[src/rtl/keypad_emulator_pkg.sv]
// Shared game package: FSM encoding, key codes and counter width
// for the keypad emulator.
package keypad_emulator_pkg;

   localparam int CNT_W = 16;

   typedef enum logic [2:0] {
      ST_IDLE           = 3'd0,
      ST_BOUNCE_PRESS   = 3'd1,
      ST_HOLD           = 3'd2,
      ST_BOUNCE_RELEASE = 3'd3,
      ST_GAP            = 3'd4
   } state_e;

   localparam logic [3:0] KEY_LEFT  = 4'h1;
   localparam logic [3:0] KEY_DOWN  = 4'h2;
   localparam logic [3:0] KEY_RIGHT = 4'h3;
   localparam logic [3:0] KEY_UP    = 4'h6;

endpackage

[src/rtl/keypad_emulator_if.sv]
// Press-request handshake between a key source and the emulator.
interface keypad_emulator_if;

   logic       req_valid;
   logic [3:0] req_code;
   logic       req_ready;
   logic       abort;
   logic       busy;
   logic       done;

   modport master (
      output req_valid, req_code, abort,
      input  req_ready, busy, done
   );

   modport slave (
      input  req_valid, req_code, abort,
      output req_ready, busy, done
   );

endinterface

[src/rtl/keypad_emulator_press_timer.sv]
// Elapsed-cycle counter for each timed press phase; tc flags the
// final cycle of the phase.
module press_timer
   import keypad_emulator_pkg::*;
(
   input  logic             clk,
   input  logic             rst,
   input  logic             clr,
   input  logic [CNT_W-1:0] last,
   output logic [CNT_W-1:0] elapsed,
   output logic             tc
);

   logic [CNT_W-1:0] elapsed_q;
   logic [CNT_W-1:0] elapsed_d;

   always_comb begin
      elapsed_d = clr ? '0 : elapsed_q + CNT_W'(1);
   end

   always_ff @(posedge clk) begin
      if (!rst) elapsed_q <= '0;
      else      elapsed_q <= elapsed_d;
   end

   assign elapsed = elapsed_q;
   assign tc      = (elapsed_q == last);

endmodule

[src/rtl/keypad_emulator.sv]
// Keypad emulator: presses one matrix key with contact bounce and
// behaves like a passive switch between col strobes and row lines.
module keypad_emulator
   import keypad_emulator_pkg::*;
#(
   parameter int HOLD_CYCLES   = 1000,
   parameter int BOUNCE_CYCLES = 16,
   parameter int BOUNCE_PERIOD = 4,
   parameter int GAP_CYCLES    = 100
) (
   input  logic        clk,
   input  logic        rst,
   input  logic [3:0]  col,
   output logic [3:0]  row,
   keypad_emulator_if.slave kp
);

   localparam int PER_SH = $clog2(BOUNCE_PERIOD);

   localparam logic [CNT_W-1:0] HOLD_LAST   = CNT_W'(HOLD_CYCLES - 1);
   localparam logic [CNT_W-1:0] BOUNCE_LAST = CNT_W'(BOUNCE_CYCLES - 1);
   localparam logic [CNT_W-1:0] GAP_LAST    = CNT_W'(GAP_CYCLES - 1);

   // Zero-length phases are skipped entirely
   localparam state_e PRESS_ST = (BOUNCE_CYCLES > 0) ? ST_BOUNCE_PRESS
                                                     : ST_HOLD;
   localparam state_e GAP_ST   = (GAP_CYCLES > 0) ? ST_GAP : ST_IDLE;
   localparam state_e REL_ST   = (BOUNCE_CYCLES > 0) ? ST_BOUNCE_RELEASE
                                                     : GAP_ST;

   state_e state_q, state_d;
   logic [3:0] key_q, key_d;
   logic done_q, done_d;

   logic [CNT_W-1:0] elapsed;
   logic [CNT_W-1:0] last;
   logic tc;
   logic clr;
   logic contact;
   logic bounce_closed;

   press_timer u_timer (
      .clk     (clk),
      .rst     (rst),
      .clr     (clr),
      .last    (last),
      .elapsed (elapsed),
      .tc      (tc)
   );

   always_ff @(posedge clk) begin
      if (!rst) begin
         state_q <= ST_IDLE;
         key_q   <= '0;
         done_q  <= 1'b0;
      end else begin
         state_q <= state_d;
         key_q   <= key_d;
         done_q  <= done_d;
      end
   end

   always_comb begin
      state_d = state_q;
      key_d   = key_q;
      unique case (state_q)
         ST_IDLE: begin
            if (kp.req_valid) begin
               state_d = PRESS_ST;
               key_d   = kp.req_code;
            end
         end
         ST_BOUNCE_PRESS: begin
            if (kp.abort)   state_d = REL_ST;
            else if (tc)    state_d = ST_HOLD;
         end
         ST_HOLD: begin
            if (kp.abort || tc) state_d = REL_ST;
         end
         ST_BOUNCE_RELEASE: begin
            if (tc) state_d = GAP_ST;
         end
         ST_GAP: begin
            if (tc) state_d = ST_IDLE;
         end
         default: state_d = ST_IDLE;
      endcase
      done_d = (state_q != ST_IDLE) && (state_d == ST_IDLE);
      clr    = (state_d != state_q) || (state_q == ST_IDLE);
   end

   always_comb begin
      unique case (state_q)
         ST_BOUNCE_PRESS,
         ST_BOUNCE_RELEASE: last = BOUNCE_LAST;
         ST_HOLD:           last = HOLD_LAST;
         ST_GAP:            last = GAP_LAST;
         default:           last = '0;
      endcase
   end

   // Contact is gated by rst so a reset releases the key at once
   always_comb begin
      bounce_closed = ((elapsed >> PER_SH) & CNT_W'(1)) == '0;
      contact       = 1'b0;
      unique case (state_q)
         ST_HOLD:           contact = 1'b1;
         ST_BOUNCE_PRESS,
         ST_BOUNCE_RELEASE: contact = bounce_closed;
         default:           contact = 1'b0;
      endcase
      contact = contact && rst;
      row     = 4'hF;
      if (contact && !col[key_q[1:0]]) row[key_q[3:2]] = 1'b0;
   end

   assign kp.req_ready = (state_q == ST_IDLE) || !rst;
   assign kp.busy      = (state_q != ST_IDLE) && rst;
   assign kp.done      = done_q && rst;

endmodule

[src/flat_wrapper.sv]
// flat-port wrapper written by rule: the top's interface ports become plain ports
module keypad_emulator_flat import keypad_emulator_pkg::*;
#(
   parameter int HOLD_CYCLES   = 1000,
   parameter int BOUNCE_CYCLES = 16,
   parameter int BOUNCE_PERIOD = 4,
   parameter int GAP_CYCLES    = 100
)
  (clk, rst, col, row, kp_req_valid, kp_req_code, kp_abort, kp_req_ready, kp_busy, kp_done);
  keypad_emulator_if kp_i ();
  input  logic clk;
  input  logic rst;
  input  logic [3:0] col;
  output logic [3:0] row;
  input wire logic [$bits(kp_i.req_valid)-1:0] kp_req_valid;
  input wire logic [$bits(kp_i.req_code)-1:0] kp_req_code;
  input wire logic [$bits(kp_i.abort)-1:0] kp_abort;
  output wire logic [$bits(kp_i.req_ready)-1:0] kp_req_ready;
  output wire logic [$bits(kp_i.busy)-1:0] kp_busy;
  output wire logic [$bits(kp_i.done)-1:0] kp_done;
  assign kp_i.req_valid = kp_req_valid;
  assign kp_i.req_code = kp_req_code;
  assign kp_i.abort = kp_abort;
  assign kp_req_ready = kp_i.req_ready;
  assign kp_busy = kp_i.busy;
  assign kp_done = kp_i.done;
  keypad_emulator #(.HOLD_CYCLES(HOLD_CYCLES), .BOUNCE_CYCLES(BOUNCE_CYCLES), .BOUNCE_PERIOD(BOUNCE_PERIOD), .GAP_CYCLES(GAP_CYCLES)) u_core (.clk(clk), .rst(rst), .col(col), .row(row), .kp(kp_i));
endmodule
[config.mk]
export PLATFORM = ihp-sg13g2
export DESIGN_NAME = keypad_emulator_flat
export DESIGN_NICKNAME = d
export VERILOG_FILES = /design/src/rtl/keypad_emulator_pkg.sv /design/src/rtl/keypad_emulator_if.sv /design/src/rtl/keypad_emulator_press_timer.sv /design/src/rtl/keypad_emulator.sv /design/src/flat_wrapper.sv
export SDC_FILE = /design/constraint.sdc
export NUM_CORES = 1
export LEC_CHECK = 0
export BUFFER_PORTS_ARGS = -buffer_cell sg13g2_buf_2
export CAP_MARGIN = 25
export CORE_MARGIN = 30
export CORE_UTILIZATION = 50
export DETAILED_ROUTE_END_ITERATION = 10
export HOLD_SLACK_MARGIN = 0.08
export MAX_ROUTING_LAYER = Metal4
export PLACE_DENSITY = 0.79
export SYNTH_ARGS = -nofsm -noshare
export SYNTH_HDL_FRONTEND = slang
export SYNTH_HIERARCHICAL = 1
export SYNTH_SLANG_ARGS = --single-unit
export TNS_END_PERCENT = 50
[constraint.sdc]
create_clock -name clk -period 3.1 [get_ports clk]
set_clock_uncertainty 0.05 [all_clocks]
set_input_delay 0.155 -clock clk [delete_from_list [all_inputs] [get_ports clk]]
set_output_delay 0.155 -clock clk [all_outputs]
set_load 0.005 [all_outputs]
==> results of run 1 <==
[Yosys cell counts]
cell type	number	area, sq um
sg13g2_xnor2_1	29	421
sg13g2_dfrbpq_1	24	1180
sg13g2_nor2_1	20	145
sg13g2_inv_1	11	59.9
sg13g2_nand4_1	11	120
sg13g2_nand2_1	10	72.6
sg13g2_o21ai_1	6	54.4
sg13g2_nand3_1	5	45.4
sg13g2_nor3_1	5	45.4
sg13g2_nor4_1	5	54.4
sg13g2_and2_1	4	36.3
sg13g2_nor2b_1	4	36.3
sg13g2_or2_1	4	36.3
sg13g2_buf_4	3	43.5
sg13g2_nand2b_1	3	27.2
sg13g2_a21oi_1	2	18.1
sg13g2_a221oi_1	2	29.0
sg13g2_a22oi_1	2	21.7
sg13g2_nand3b_1	2	25.4
sg13g2_tiehi	2	14.5
sg13g2_xor2_1	2	29.0
sg13g2_a21o_1	1	12.7
sg13g2_buf_1	1	7.26
sg13g2_buf_2	1	9.07
sg13g2_mux4_1	1	38.1
sg13g2_nand2b_2	1	14.5
sg13g2_nor3_2	1	16.3
sg13g2_nor4_2	1	21.8
sg13g2_or2_2	1	10.9
sg13g2_or3_1	1	12.7
sg13g2_tielo	1	7.26
[flip-flops by register name, indices dropped and copies added (netlist names)]
signal                  cells
u_core/u_timer/elapsed     16
u_core/key_q                4
u_core/state_q              3
u_core/done_q               1
[logic make-up (layout without fill, tap and decap cells)]
logic type      Yosys count  in the layout  share of synthesized area [%]
other cells               3             31                          0.818
simple gates             78             78                           27.1
buf+inv                  16             43                           4.50
xor+xnor                 31             31                           16.9
flops                    24             24                           44.2
compound gates           13             13                           5.11
mux                       1              1                           1.43
[cell type report]
class                      count  area [sq um]
tie                           31           225
sequential                    24          1180
fill                         293          2070
timing repair buffer          27           256
inverter                      11          59.9
multi-input combinational    123          1340
clock buffer                   5          72.6
[power by group through the flow]
| stage | Combinational [mW] | Clock, mW | Sequential, mW |
|---|---|---|---|
| 4_1_cts | 0.0524 | 0.126 | 0.430 |
| 3_3_place_gp | 0.0495 | 0 | 0.436 |
| 3_5_place_dp | 0.0499 | 0 | 0.436 |
| 2_1_floorplan | 0.0351 | 0 | 0.435 |
| 5_1_grt | 0.0588 | 0.137 | 0.431 |
| 6_report | 0.0528 | 0.122 | 0.431 |
[routing by layer]
layer	wire length, um	vias to the layer above	global-route usage, %	part of all wire, %
Metal1	-	659	-	-
Metal2	2480	488	9.06	60
Metal3	1650	4	5.03	40
Metal4	11	0	0	0.27
Metal5	0	-	-	0
[through the flow]
step / instances / utilization [%] / worst slack [ns] / cell area, sq um / hold slack, ns
2_1_floorplan: 194 / - / 1.45 / 2860 / 0.202
3_3_place_gp: 213 / 57.9 / 1.19 / 3010 / 0.250
3_5_place_dp: 213 / 57.9 / 1.12 / 3010 / 0.257
4_1_cts: 221 / 60.2 / 1.10 / 3130 / 0.0873
5_1_grt: 221 / 60.2 / 0.877 / 3130 / 0.103
6_report: 221 / 60.2 / 1.12 / 3130 / 0.0939
[worst register-to-register path, stage by stage, from the launching register on]
cell	delay [ns]
sg13g2_dfrbpq_1	0.23
sg13g2_buf_1	0.15
sg13g2_xnor2_1	0.09
sg13g2_nor2_1	0.13
sg13g2_or2_1	0.14
sg13g2_xnor2_1	0.10
sg13g2_nand4_1	0.13
sg13g2_nor4_1	0.33
sg13g2_a21o_1	0.15
sg13g2_nand2b_1	0.11
sg13g2_buf_1	0.17
sg13g2_nor2_1	0.07
[worst paths after layout]
check	from	to	cells after the start
max reg2reg	u_core/state_q[2]	u_core/u_timer/elapsed[11]	11
min	kp_req_code[1]	u_core/key_q[1]	3
max	u_core/state_q[2]	u_core/u_timer/elapsed[11]	11
min reg2reg	u_core/key_q[1]	u_core/key_q[1]	2
==> load_flow_metrics.sql, run 1 <==
INSERT INTO impl_metrics (metric_group, metric, value, unit) VALUES
('status', 'status', 'finished, final reports clean', ''),
('floorplan', 'tapcell.inserted', '0', ''),
('layout', 'drive_gt1_share', '12.2', '%'),
('global_route', 'grt_remaining_overflow', '0', ''),
('detailed_routing', 'wire_per_inst', '18.8', 'um'),
('sta', 'min_period', '1.98', 'ns'),
('sta', 'report.final.setup_viol', '0', ''),
('sta', 'worst_slew_margin', '86.0', '%'),
('critical_path', 'reg2reg_setup_slack', '1.12', 'ns'),
('clock_network', 'cts_root_buffer', 'sg13g2_buf_4', ''),
('place', 'port_buffers', '18', ''),
('global_route', 'largest_net_degree_at_the_start_of_global_routing', '9', ''),
('synthesis', 'synth-warning-count', '5', ''),
('clock_network', 'tritoncts', 'built', ''),
('clock_network', 'clock_tree.htree_level_count', '2', ''),
('synthesis', 'ff_latch_count_synth', '24', ''),
('clock_network', 'ctsResizeCount', '0', ''),
('global_route', 'grt.total_usage', '4.73', '%'),
('detailed_routing', 'detailedRoute.firstIterationViolations', '45', ''),
('critical_path', 'worstPathRequired', '3.12', 'ns'),
('pwr', 'comb_power_share', '8.7', '%'),
('global_route', 'via_count_of_the_first_global_routing_pass', '1206', ''),
('synthesis', 'syn_inst', '166', ''),
('clock_network', 'cts_inserted_buffers', '5', ''),
('detailed_routing', 'first_pass_iters', '4', ''),
('detailed_routing', 'antenna_left', '0', ''),
('place', 'dpl.hpwl', '3280', 'um'),
('detailed_routing', 'route.final.wire_length', '4140', 'um'),
('clock_network', 'worst_skew_pair.late_latency', '0.19', 'ns'),
('layout', 'layout.nets', '235', ''),
('critical_path', 'crit_family', 'simple AND/OR/NAND/NOR gates', ''),
('clock_network', 'clock_sinks', '24', ''),
('min_path', 'hold_class', 'input port to flip-flop', ''),
('detailed_routing', 'drc', '0', ''),
('sta', 'unrepaired_setup_endpoints_after_global_routing', 'no', ''),
('pwr', 'power.share.switching', '15.7', '%'),
('critical_path', 'crit_fanout', '6', ''),
('floorplan', 'die_w', '133', 'um'),
('pwr', 'ir_worst_vdd', '1.70', 'mV'),
('sta', 'drv_fanout', '0', ''),
('critical_path', 'cp_num_buf_inv', '2', ''),
('detailed_routing', 'via_count_normalized_by_instance_count', '5.21', ''),
('floorplan', 'top_level_ports', '19', ''),
('global_route', 'grt_antenna_before_repair', '0', ''),
('sta', 'final_hold_viol_count', '0', ''),
('floorplan', 'design.core.area', '0.00521', 'sq mm'),
('floorplan', 'fp.dieArea', '0.0177', 'sq mm'),
('pwr', 'power.share.sequential', '71.2', '%'),
('critical_path', 'cp-end-kind', 'flip-flop', ''),
('global_route', 'grt_pass1_wl', '6780', 'um'),
('synthesis', 'postSynthAreaPerCell', '16.0', 'sq um'),
('pwr', 'power', '605', 'uW'),
('place', 'routabilityCongestion', '0.614', ''),
('pwr', 'p_leak', '139', 'nW'),
('pwr', 'p_int', '510', 'uW'),
('pwr', 'p_switching', '95.0', 'uW'),
('layout', 'highest_count_cells_in_the_layout_ignoring_fill_and_taps', '29 x sg13g2_xnor2_1, 24 x sg13g2_dfrbpq_1, 24 x sg13g2_tiehi, 20 x sg13g2_nor2_1, 18 x sg13g2_buf_2', ''),
('layout', 'final_common_cell', 'sg13g2_xnor2_1', ''),
('floorplan', 'chipHeight', '133', 'um'),
('pwr', 'total_power_density_per_cell_area', '193', 'mW/mm^2'),
('critical_path', 'critPathLaunchType', 'flip-flop', ''),
('synthesis', 'proportion_of_synthesized_chip_area_in_sequential_cells', '44.2', '%'),
('clock_network', 'total_of_hold_buffers_inserted_after_clock_tree_synthesis', '3', ''),
('pwr', 'power_frac_clock', '20.1', '%'),
('clock_network', 'clock_path_buffers', '2', ''),
('critical_path', 'arrival', '2.00', 'ns'),
('flow_run', 'cap_viol_max_count', '0', ''),
('critical_path', 'crit_type', 'flip-flop to flip-flop', ''),
('layout', 'syn_to_final_growth', '17.7', '%'),
('critical_path', 'timing.critical_path.cells', 'buf_1, xnor2_1, nor2_1, or2_1, xnor2_1, nand4_1, nor4_1, a21o_1, nand2b_1, buf_1, nor2_1', ''),
('layout', 'ant_diodes', '0', '');
No activity file was read; power rests on OpenSTA's default activity.
==> run 2: changes to the inputs <==
--- a/config.mk
+++ b/config.mk
@@ -5,6 +5,7 @@
 export SDC_FILE = /design/constraint.sdc
 export NUM_CORES = 1
 export LEC_CHECK = 0
+export ABC_AREA = 1
 export BUFFER_PORTS_ARGS = -buffer_cell sg13g2_buf_2
 export CAP_MARGIN = 25
 export CORE_MARGIN = 30
==> constraint.sdc (replaced) <==
create_clock -name clk -period 1.85 [get_ports clk]
set_clock_uncertainty 0.05 [all_clocks]
set_input_delay 0.0925 -clock clk [delete_from_list [all_inputs] [get_ports clk]]
set_output_delay 0.0925 -clock clk [all_outputs]
set_load 0.005 [all_outputs]
==> run 2 against run 1 <==
  * Sequential power grew 69%
  * Via count increased by 26%
  * Combinational power grew to 3.1 times the previous value
  * Utilization grew 9.4 points
  * Sequential cell count unchanged
  * Die area grew 1.0%
  * Maximum frequency rose by 7.2%
  * Non-clock buffer count is 20 higher
  * Clock power rose by 92%
  * Hold slack better by 0.094 ns
==> load_flow_metrics.sql, run 2 <==
INSERT INTO impl_metrics (metric_group, metric, value, unit) VALUES
('status', 'status', 'finished, final reports clean', ''),
('critical_path', 'path_common_cell', 'sg13g2_nor3_2', ''),
('critical_path', 'cp-end-kind', 'flip-flop', ''),
('global_route', 'grt.total_usage', '5.44', '%'),
('clock_network', 'clk_transition_reported_paths', '0.05', 'ns'),
('synthesis', 'synth_top_area_cell', 'sg13g2_dfrbpq_1', ''),
('min_path', 'hold_class', 'input port to flip-flop', ''),
('clock_network', 'worst_skew_pair.late_latency', '0.20', 'ns'),
('floorplan', 'chipHeight', '134', 'um'),
('global_route', 'grt_remaining_overflow', '0', ''),
('sta', 'final_min_period_over_clock_period', '99.7', '%'),
('place', 'port_buffers', '18', ''),
('layout', 'filler_cell_count', '259', ''),
('layout', 'largest_reg_flops', '16', ''),
('sta', 'report.final.setup_viol', '0', ''),
('global_route', 'largest_net_degree_at_the_start_of_global_routing', '9', ''),
('place', 'routabilityCongestion', '0.634', ''),
('critical_path', 'worstPathRequired', '1.87', 'ns'),
('place', 'post-place-ws', '-0.0670', 'ns'),
('layout', 'final_design_area_no_fill', '0.00365', 'sq mm'),
('synthesis', 'ff_latch_count_synth', '24', ''),
('detailed_routing', 'wire_per_inst', '18.5', 'um'),
('synthesis', 'syn_inst', '202', ''),
('synthesis', 'yosysTopAreaCellShare', '43.4', '%'),
('sta', 'drv_slew', '0', ''),
('synthesis', 'yosys.cell_types.count', '23', ''),
('synthesis', 'synth-warning-count', '5', ''),
('floorplan', 'die_w', '134', 'um'),
('place', 'dpl.hpwl', '3700', 'um'),
('layout', 'fin_cells', '283', ''),
('global_route', 'grt_antenna_before_repair', '0', ''),
('sta', 'clock.fmax', '542', 'MHz'),
('detailed_routing', 'via_count_normalized_by_instance_count', '5.13', ''),
('synthesis', 'postSynthAreaPerCell', '13.4', 'sq um'),
('sta', 'drv_fanout', '0', ''),
('flow_run', 'cap_viol_max_count', '0', ''),
('sta', 'tightestPinTransition', '0.208', 'ns'),
('critical_path', 'reg2reg_setup_slack', '0.006', 'ns'),
('place', 'place_inst', '263', ''),
('sta', 'final.setup.tns', '0', 'ns'),
('sta', 'worst_slew_margin', '91.7', '%'),
('sta', 'whs', '0.187', 'ns'),
('critical_path', 'timing.critical_path.cells', 'nor3_2, buf_2, xor2_1, nor3_2, nand4_1, nor2_2, inv_2, nand2_2, nand2_2, buf_1, nand3_1, nor2_1, nand2_1, nor2b_2, inv_2, buf_8, nor3_2', ''),
('layout', 'highest_count_cells_in_the_layout_ignoring_fill_and_taps', '28 x sg13g2_nor2_1, 26 x sg13g2_inv_1, 24 x sg13g2_tiehi', ''),
('clock_network', 'cts_root_buffer', 'sg13g2_buf_4', ''),
('pwr', 'total_power_density_per_cell_area', '310', 'mW/mm^2'),
('layout', 'final_common_cell', 'sg13g2_nor2_1', ''),
('critical_path', 'crit_slowest_cell', 'sg13g2_dfrbpq_2', ''),
('detailed_routing', 'drc', '0', ''),
('critical_path', 'crit_type', 'flip-flop to flip-flop', ''),
('pwr', 'ir_worst_vdd', '3.00', 'mV'),
('sta', 'unrepaired_setup_endpoints_after_global_routing', 'yes', ''),
('critical_path', 'r2r_path_end', 'u_core/u_timer/elapsed[1]', ''),
('min_path', 'hold_path_startpoint', 'kp_abort', ''),
('critical_path', 'worst_r2r_path_depth', '17', ''),
('clock_network', 'tritoncts', 'built', ''),
('critical_path', 'arrival', '1.86', 'ns'),
('floorplan', 'design.core.area', '0.00524', 'sq mm'),
('detailed_routing', 'antenna_left', '0', ''),
('critical_path', 'crit-reg2reg-launch', 'u_core/state_q[0]', ''),
('layout', 'syn_to_final_growth', '34.5', '%'),
('synthesis', 'post-synth-top-count-cell', 'sg13g2_nor2_1', ''),
('layout', 'ant_diodes', '0', ''),
('global_route', 'via_count_of_the_first_global_routing_pass', '1409', ''),
('detailed_routing', 'num_vias', '1453', ''),
('critical_path', 'cpPeakStageDelay', '0.22', 'ns'),
('clock_network', 'clock_sinks', '24', ''),
('layout', 'layout.nets', '294', ''),
('sta', 'final_hold_viol_count', '0', ''),
('floorplan', 'fp.dieArea', '0.0179', 'sq mm'),
('clock_network', 'clock_path_buffers', '2', ''),
('place', 'dpl_cell_area', '0.00321', 'sq mm'),
('synthesis', 'ys_top_cells_by_area', 'sg13g2_dfrbpq_1 43%, sg13g2_nor2_1 8.8%, sg13g2_nand2_1 8.3%', ''),
('layout', 'drive_gt1_share', '27.2', '%'),
('clock_network', 'clock_tree.htree_level_count', '2', ''),
('critical_path', 'crit_fanout', '8', ''),
('clock_network', 'cts_inserted_buffers', '5', ''),
('synthesis', 'mappedNetlistArea', '0.00271', 'sq mm'),
('global_route', 'grt_pass1_wl', '7790', 'um'),
('critical_path', 'critPathLaunchType', 'flip-flop', ''),
('synthesis', 'proportion_of_synthesized_chip_area_in_sequential_cells', '43.4', '%'),
('pwr', 'p_leak', '118', 'nW'),
('synthesis', 'synth-main-ff-cell', 'sg13g2_dfrbpq_1', ''),
('sta', 'pnr_worst_setup_slack', '0.00601', 'ns'),
('detailed_routing', 'detailedRoute.firstIterationViolations', '92', ''),
('synthesis', 'synth.cells.most_frequent', '33 x sg13g2_nor2_1, 31 x sg13g2_nand2_1, 30 x sg13g2_inv_1', ''),
('sta', 'min_period', '1.84', 'ns'),
('floorplan', 'tapcell.inserted', '0', ''),
('floorplan', 'start_util', '51.7', '%'),
('min_path', 'hold-path-endpoint', 'u_core/done_q', ''),
('min_path', 'hold_path_cells', '6', ''),
('floorplan', 'top_level_ports', '19', ''),
('detailed_routing', 'first_pass_iters', '4', ''),
('floorplan', 'rows', '19', ''),
('detailed_routing', 'route.final.wire_length', '5240', 'um');
==> run 2: how the worst max path moves through the flow <==
stage / depth (start not counted) / from / endpoint
3_5_place_dp: 18 / u_core/state_q[0] / u_core/u_timer/elapsed[12]
4_1_cts: 19 / u_core/state_q[1] / u_core/u_timer/elapsed[12]
3_3_place_gp: 18 / u_core/state_q[0] / u_core/u_timer/elapsed[13]
5_1_grt: 17 / u_core/state_q[0] / u_core/u_timer/elapsed[1]
2_1_floorplan: 19 / u_core/state_q[1] / u_core/u_timer/elapsed[4]
6_report: 17 / u_core/state_q[0] / u_core/u_timer/elapsed[1]
==> run 2: what timing repair did <==
item                       CTS  global route
hold buffers                 8             0
setup buffers                0             4
gates resized for setup      6            33
hold endpoints to repair     4             0
pin swaps                    3            19
gates cloned                 0             0
setup endpoints to repair   13            16
==> run 2: power by group <==
part | switching, mW | internal, mW
sequential | 0.00882 | 0.720
clock | 0.116 | 0.118
combinational | 0.0895 | 0.0756
total | 0.215 | 0.914
==> run 2: layout make-up <==
cell class,instances,area (sq um),area share [%]
tie cells,31,225,6.17
flip-flops and latches,24,1180,32.4
repair buffers,47,484,13.3
clock buffers,8,94.3,2.59
inverters,31,181,4.98
multi-input cells,142,1480,40.6
==> run 2: logic make-up (layout without fill, tap and decap cells) <==
logic type / after synthesis / after routing / share of synthesized area (%)
compound gates: 12 / 12 / 4.02
buf+inv: 33 / 86 / 7.23
flops: 24 / 24 / 43.4
simple gates: 114 / 114 / 36.0
other cells: 3 / 31 / 0.803
xor+xnor: 16 / 16 / 8.57
==> run 2: per-stage QoR <==
step | util [%] | power, mW
2_1_floorplan | - | 0.821
3_3_place_gp | 61.2 | 0.863
3_5_place_dp | 61.2 | 0.865
4_1_cts | 65.9 | 1.11
5_1_grt | 69.6 | 1.17
6_report | 69.6 | 1.13
==> run 2: routing by layer <==
layer,vias to the layer above,GRT usage [%],wire length (um)
Metal2,626,9.99,2820
Metal5,-,-,0
Metal1,787,-,-
Metal3,40,6.13,2130
Metal4,0,0,288
==> run 2: critical path: cells and delay by family, from the launching register on <==
kind,cells,cell delay (ns)
AND/OR/NAND/NOR,11,0.86
buffers and inverters,5,0.44
flip-flops,1,0.22
XOR/XNOR,1,0.13
==> run 3: changes to the inputs <==
--- a/config.mk
+++ b/config.mk
@@ -8,12 +8,14 @@
 export ABC_AREA = 1
 export BUFFER_PORTS_ARGS = -buffer_cell sg13g2_buf_2
 export CAP_MARGIN = 25
+export CELL_PAD_IN_SITES_DETAIL_PLACEMENT = 0
+export CELL_PAD_IN_SITES_GLOBAL_PLACEMENT = 1
 export CORE_MARGIN = 30
-export CORE_UTILIZATION = 50
+export CORE_UTILIZATION = 45
 export DETAILED_ROUTE_END_ITERATION = 10
 export HOLD_SLACK_MARGIN = 0.08
 export MAX_ROUTING_LAYER = Metal4
-export PLACE_DENSITY = 0.79
+export PLACE_DENSITY = 0.89
 export SYNTH_ARGS = -nofsm -noshare
 export SYNTH_HDL_FRONTEND = slang
 export SYNTH_HIERARCHICAL = 1
==> run 3 against run 2 <==
  * Die area rose by 6.1%
  * Global-route usage shrank 0.66 points
  * Clock-buffer cell count unchanged
  * Cell count unchanged
  * Via count down 3.1%
  * Final area is 0.80% higher
  * First-iteration DRC count down 20%
  * Non-clock buffer count unchanged
  * Hold slack got worse by 0.029 ns
  * Utilization fell by 6.7 points
  * Sequential cell count unchanged
  * Wire length down 5.2%
  * Critical path type unchanged
==> load_flow_metrics.sql, run 3 (synthesis results as in run 2) <==
INSERT INTO impl_metrics (metric_group, metric, value, unit) VALUES
('detailed_routing', 'wirelength_metal2', '2870', 'um'),
('global_route', 'largest_net_degree_at_the_start_of_global_routing', '9', ''),
('sta', 'drv_fanout', '0', ''),
('layout', 'highest_count_cells_in_the_layout_ignoring_fill_and_taps', '27 x sg13g2_nor2_1, 25 x sg13g2_inv_1, 24 x sg13g2_tiehi, 21 x sg13g2_dfrbpq_1, 20 x sg13g2_buf_1', ''),
('pwr', 'comb_power_share', '14.6', '%'),
('layout', 'filler_cell_count', '327', ''),
('min_path', 'hold_path_startpoint', 'kp_abort', ''),
('layout', 'fin_cells', '283', ''),
('detailed_routing', 'route.top_layer_used', 'Metal4', ''),
('pwr', 'p_int', '915', 'uW'),
('clock_network', 'worst_skew_pair.late_latency', '0.20', 'ns'),
('layout', 'layout.nets', '294', ''),
('global_route', 'grt_pass1_wl', '7590', 'um'),
('pwr', 'ir_worst_vdd', '2.02', 'mV'),
('pwr', 'p_leak', '150', 'nW'),
('critical_path', 'crit_type', 'flip-flop to flip-flop', ''),
('critical_path', 'cp-end-kind', 'flip-flop', ''),
('sta', 'clock.fmax', '550', 'MHz'),
('clock_network', 'tritoncts', 'built', ''),
('detailed_routing', 'num_vias', '1408', ''),
('floorplan', 'rows', '20', ''),
('detailed_routing', 'detailedRoute.firstIterationViolations', '74', ''),
('layout', 'syn_to_final_growth', '35.6', '%'),
('floorplan', 'die_w', '138', 'um'),
('global_route', 'via_count_of_the_first_global_routing_pass', '1414', ''),
('place', 'place_inst', '261', ''),
('critical_path', 'crit_fanout', '4', ''),
('detailed_routing', 'via_count_normalized_by_instance_count', '4.98', ''),
('detailed_routing', 'wire_per_inst', '17.6', 'um'),
('layout', 'final_design_area_no_fill', '0.00368', 'sq mm'),
('global_route', 'grt.total_usage', '4.79', '%'),
('pwr', 'power.share.switching', '19.1', '%'),
('critical_path', 'arrival', '1.86', 'ns'),
('layout', 'ant_diodes', '0', ''),
('critical_path', 'critPathLaunchType', 'flip-flop', ''),
('sta', 'report.final.setup_viol', '0', ''),
('min_path', 'hold-path-endpoint', 'u_core/done_q', ''),
('pwr', 'power.share.sequential', '64.4', '%'),
('critical_path', 'worst_r2r_path_depth', '19', ''),
('pwr', 'p_switching', '216', 'uW'),
('clock_network', 'clock_sinks', '24', ''),
('detailed_routing', 'metal3WireLength', '2030', 'um'),
('flow_run', 'cap_viol_max_count', '0', ''),
('min_path', 'hold_class', 'input port to flip-flop', ''),
('clock_network', 'clock_path_buffers', '2', ''),
('layout', 'final_common_cell', 'sg13g2_nor2_1', ''),
('global_route', 'grt_antenna_before_repair', '0', ''),
('critical_path', 'crit-reg2reg-launch', 'u_core/state_q[2]', ''),
('sta', 'worst_slew_margin', '91.3', '%'),
('place', 'port_buffers', '18', ''),
('detailed_routing', 'first_pass_iters', '4', ''),
('floorplan', 'top_level_ports', '19', ''),
('sta', 'drv_slew', '0', ''),
('sta', 'min_period', '1.82', 'ns'),
('critical_path', 'worstPathRequired', '1.89', 'ns'),
('sta', 'final_hold_viol_count', '0', ''),
('place', 'dpl.hpwl', '3620', 'um'),
('critical_path', 'r2r_path_end', 'u_core/u_timer/elapsed[14]', ''),
('status', 'status', 'finished, final reports clean', ''),
('layout', 'utilization', '62.9', '%'),
('detailed_routing', 'route.final.wire_length', '4970', 'um'),
('clock_network', 'clk_transition_reported_paths', '0.05', 'ns'),
('clock_network', 'cts_inserted_buffers', '5', ''),
('place', 'dpl_cell_area', '0.00318', 'sq mm'),
('detailed_routing', 'drc', '0', ''),
('min_path', 'hold_path_cells', '6', ''),
('pwr', 'power_frac_clock', '21.0', '%'),
('sta', 'final_min_period_over_clock_period', '98.3', '%'),
('critical_path', 'reg2reg_setup_slack', '0.03', 'ns'),
('detailed_routing', 'antenna_left', '0', ''),
('floorplan', 'fp.dieArea', '0.0189', 'sq mm'),
('floorplan', 'start_util', '46.4', '%'),
('sta', 'unrepaired_setup_endpoints_after_global_routing', 'yes', ''),
('floorplan', 'design.core.area', '0.00584', 'sq mm'),
('floorplan', 'chipHeight', '138', 'um'),
('place', 'routabilityCongestion', '0.618', ''),
('clock_network', 'clock_tree.htree_level_count', '2', ''),
('floorplan', 'tapcell.inserted', '0', ''),
('layout', 'drive_gt1_share', '28.6', '%'),
('sta', 'tightestPinTransition', '0.219', 'ns'),
('layout', 'largest_reg_flops', '16', ''),
('pwr', 'total_power_density_per_cell_area', '308', 'mW/mm^2'),
('clock_network', 'cts_root_buffer', 'sg13g2_buf_4', ''),
('detailed_routing', 'metal4_wirelength', '71', 'um'),
('global_route', 'grt_remaining_overflow', '0', '');
run 3: worst max-delay path, stage by stage (launching register included):
cell and delay (ns):
sg13g2_dfrbpq_2 0.23, sg13g2_inv_4 0.04, sg13g2_nand2_2 0.03, sg13g2_nand3_1 0.11, sg13g2_buf_1 0.10, sg13g2_xor2_1 0.10, sg13g2_nor3_1 0.12, sg13g2_nand3_1 0.13
sg13g2_nor2_2 0.12, sg13g2_nand2_2 0.07, sg13g2_buf_1 0.10, sg13g2_nand2_2 0.06, sg13g2_nand2_2 0.06, sg13g2_nor2_2 0.08, sg13g2_nand2_2 0.06, sg13g2_nand2_2 0.04
sg13g2_nor2b_2 0.04, sg13g2_buf_2 0.08, sg13g2_o21ai_1 0.04, sg13g2_nor2b_1 0.04
run 3: power by group through the flow:
stage	Clock [mW]	Combinational, mW	Sequential (mW)
6_report	0.238	0.165	0.728
5_1_grt	0.265	0.181	0.728
4_1_cts	0.242	0.139	0.728
3_5_place_dp	0	0.124	0.737
3_3_place_gp	0	0.125	0.737
2_1_floorplan	0	0.0846	0.737
run 3: per-stage QoR:
step	power [mW]	worst slack (ns)	hold WS, ns	setup TNS (ns)
final	1.13	0.0322	0.158	0
after global routing	1.17	-0.0873	0.160	-1.21
after CTS	1.11	0.00191	0.144	0
after detailed placement	0.861	-0.0428	0.248	-0.393
after global placement	0.861	-0.0658	0.242	-0.567
after floorplan	0.821	0.0291	0.130	0
run 3: worst max path at each step:
stage	slack, ns	from	depth (start not counted)	to
2_1_floorplan	0.03	u_core/state_q[1]	19	u_core/u_timer/elapsed[4]
3_3_place_gp	-0.07	u_core/state_q[2]	18	u_core/u_timer/elapsed[9]
3_5_place_dp	-0.04	u_core/state_q[2]	18	u_core/u_timer/elapsed[5]
4_1_cts	0.002	u_core/state_q[1]	20	u_core/u_timer/elapsed[5]
5_1_grt	-0.09	u_core/state_q[2]	19	u_core/u_timer/elapsed[14]
6_report	0.03	u_core/state_q[2]	19	u_core/u_timer/elapsed[14]
run 3: layer usage:
metal / vias up / global-route usage (%)
Metal5: - / -
Metal1: 790 / -
Metal2: 601 / 8.71
Metal3: 17 / 5.46
Metal4: 0 / 0
run 3: final cells by class:
cell class / instances / area, sq um / area share [%]
Multi-Input combinational cell: 142 / 1490 / 40.6
Sequential cell: 24 / 1180 / 32.1
Timing Repair Buffer: 47 / 497 / 13.5
Tie cell: 31 / 225 / 6.12
Inverter: 31 / 187 / 5.08
Clock buffer: 8 / 94.3 / 2.57
run 3: timing repair:
| item | 4_1_cts | 5_1_grt |
|---|---|---|
| gates resized for setup | 3 | 44 |
| endpoints found under the setup margin | 15 | 17 |
| pin swaps | 1 | 21 |
| hold buffers | 8 | 0 |
| hold endpoints to repair | 4 | 0 |
| setup buffers | 1 | 5 |
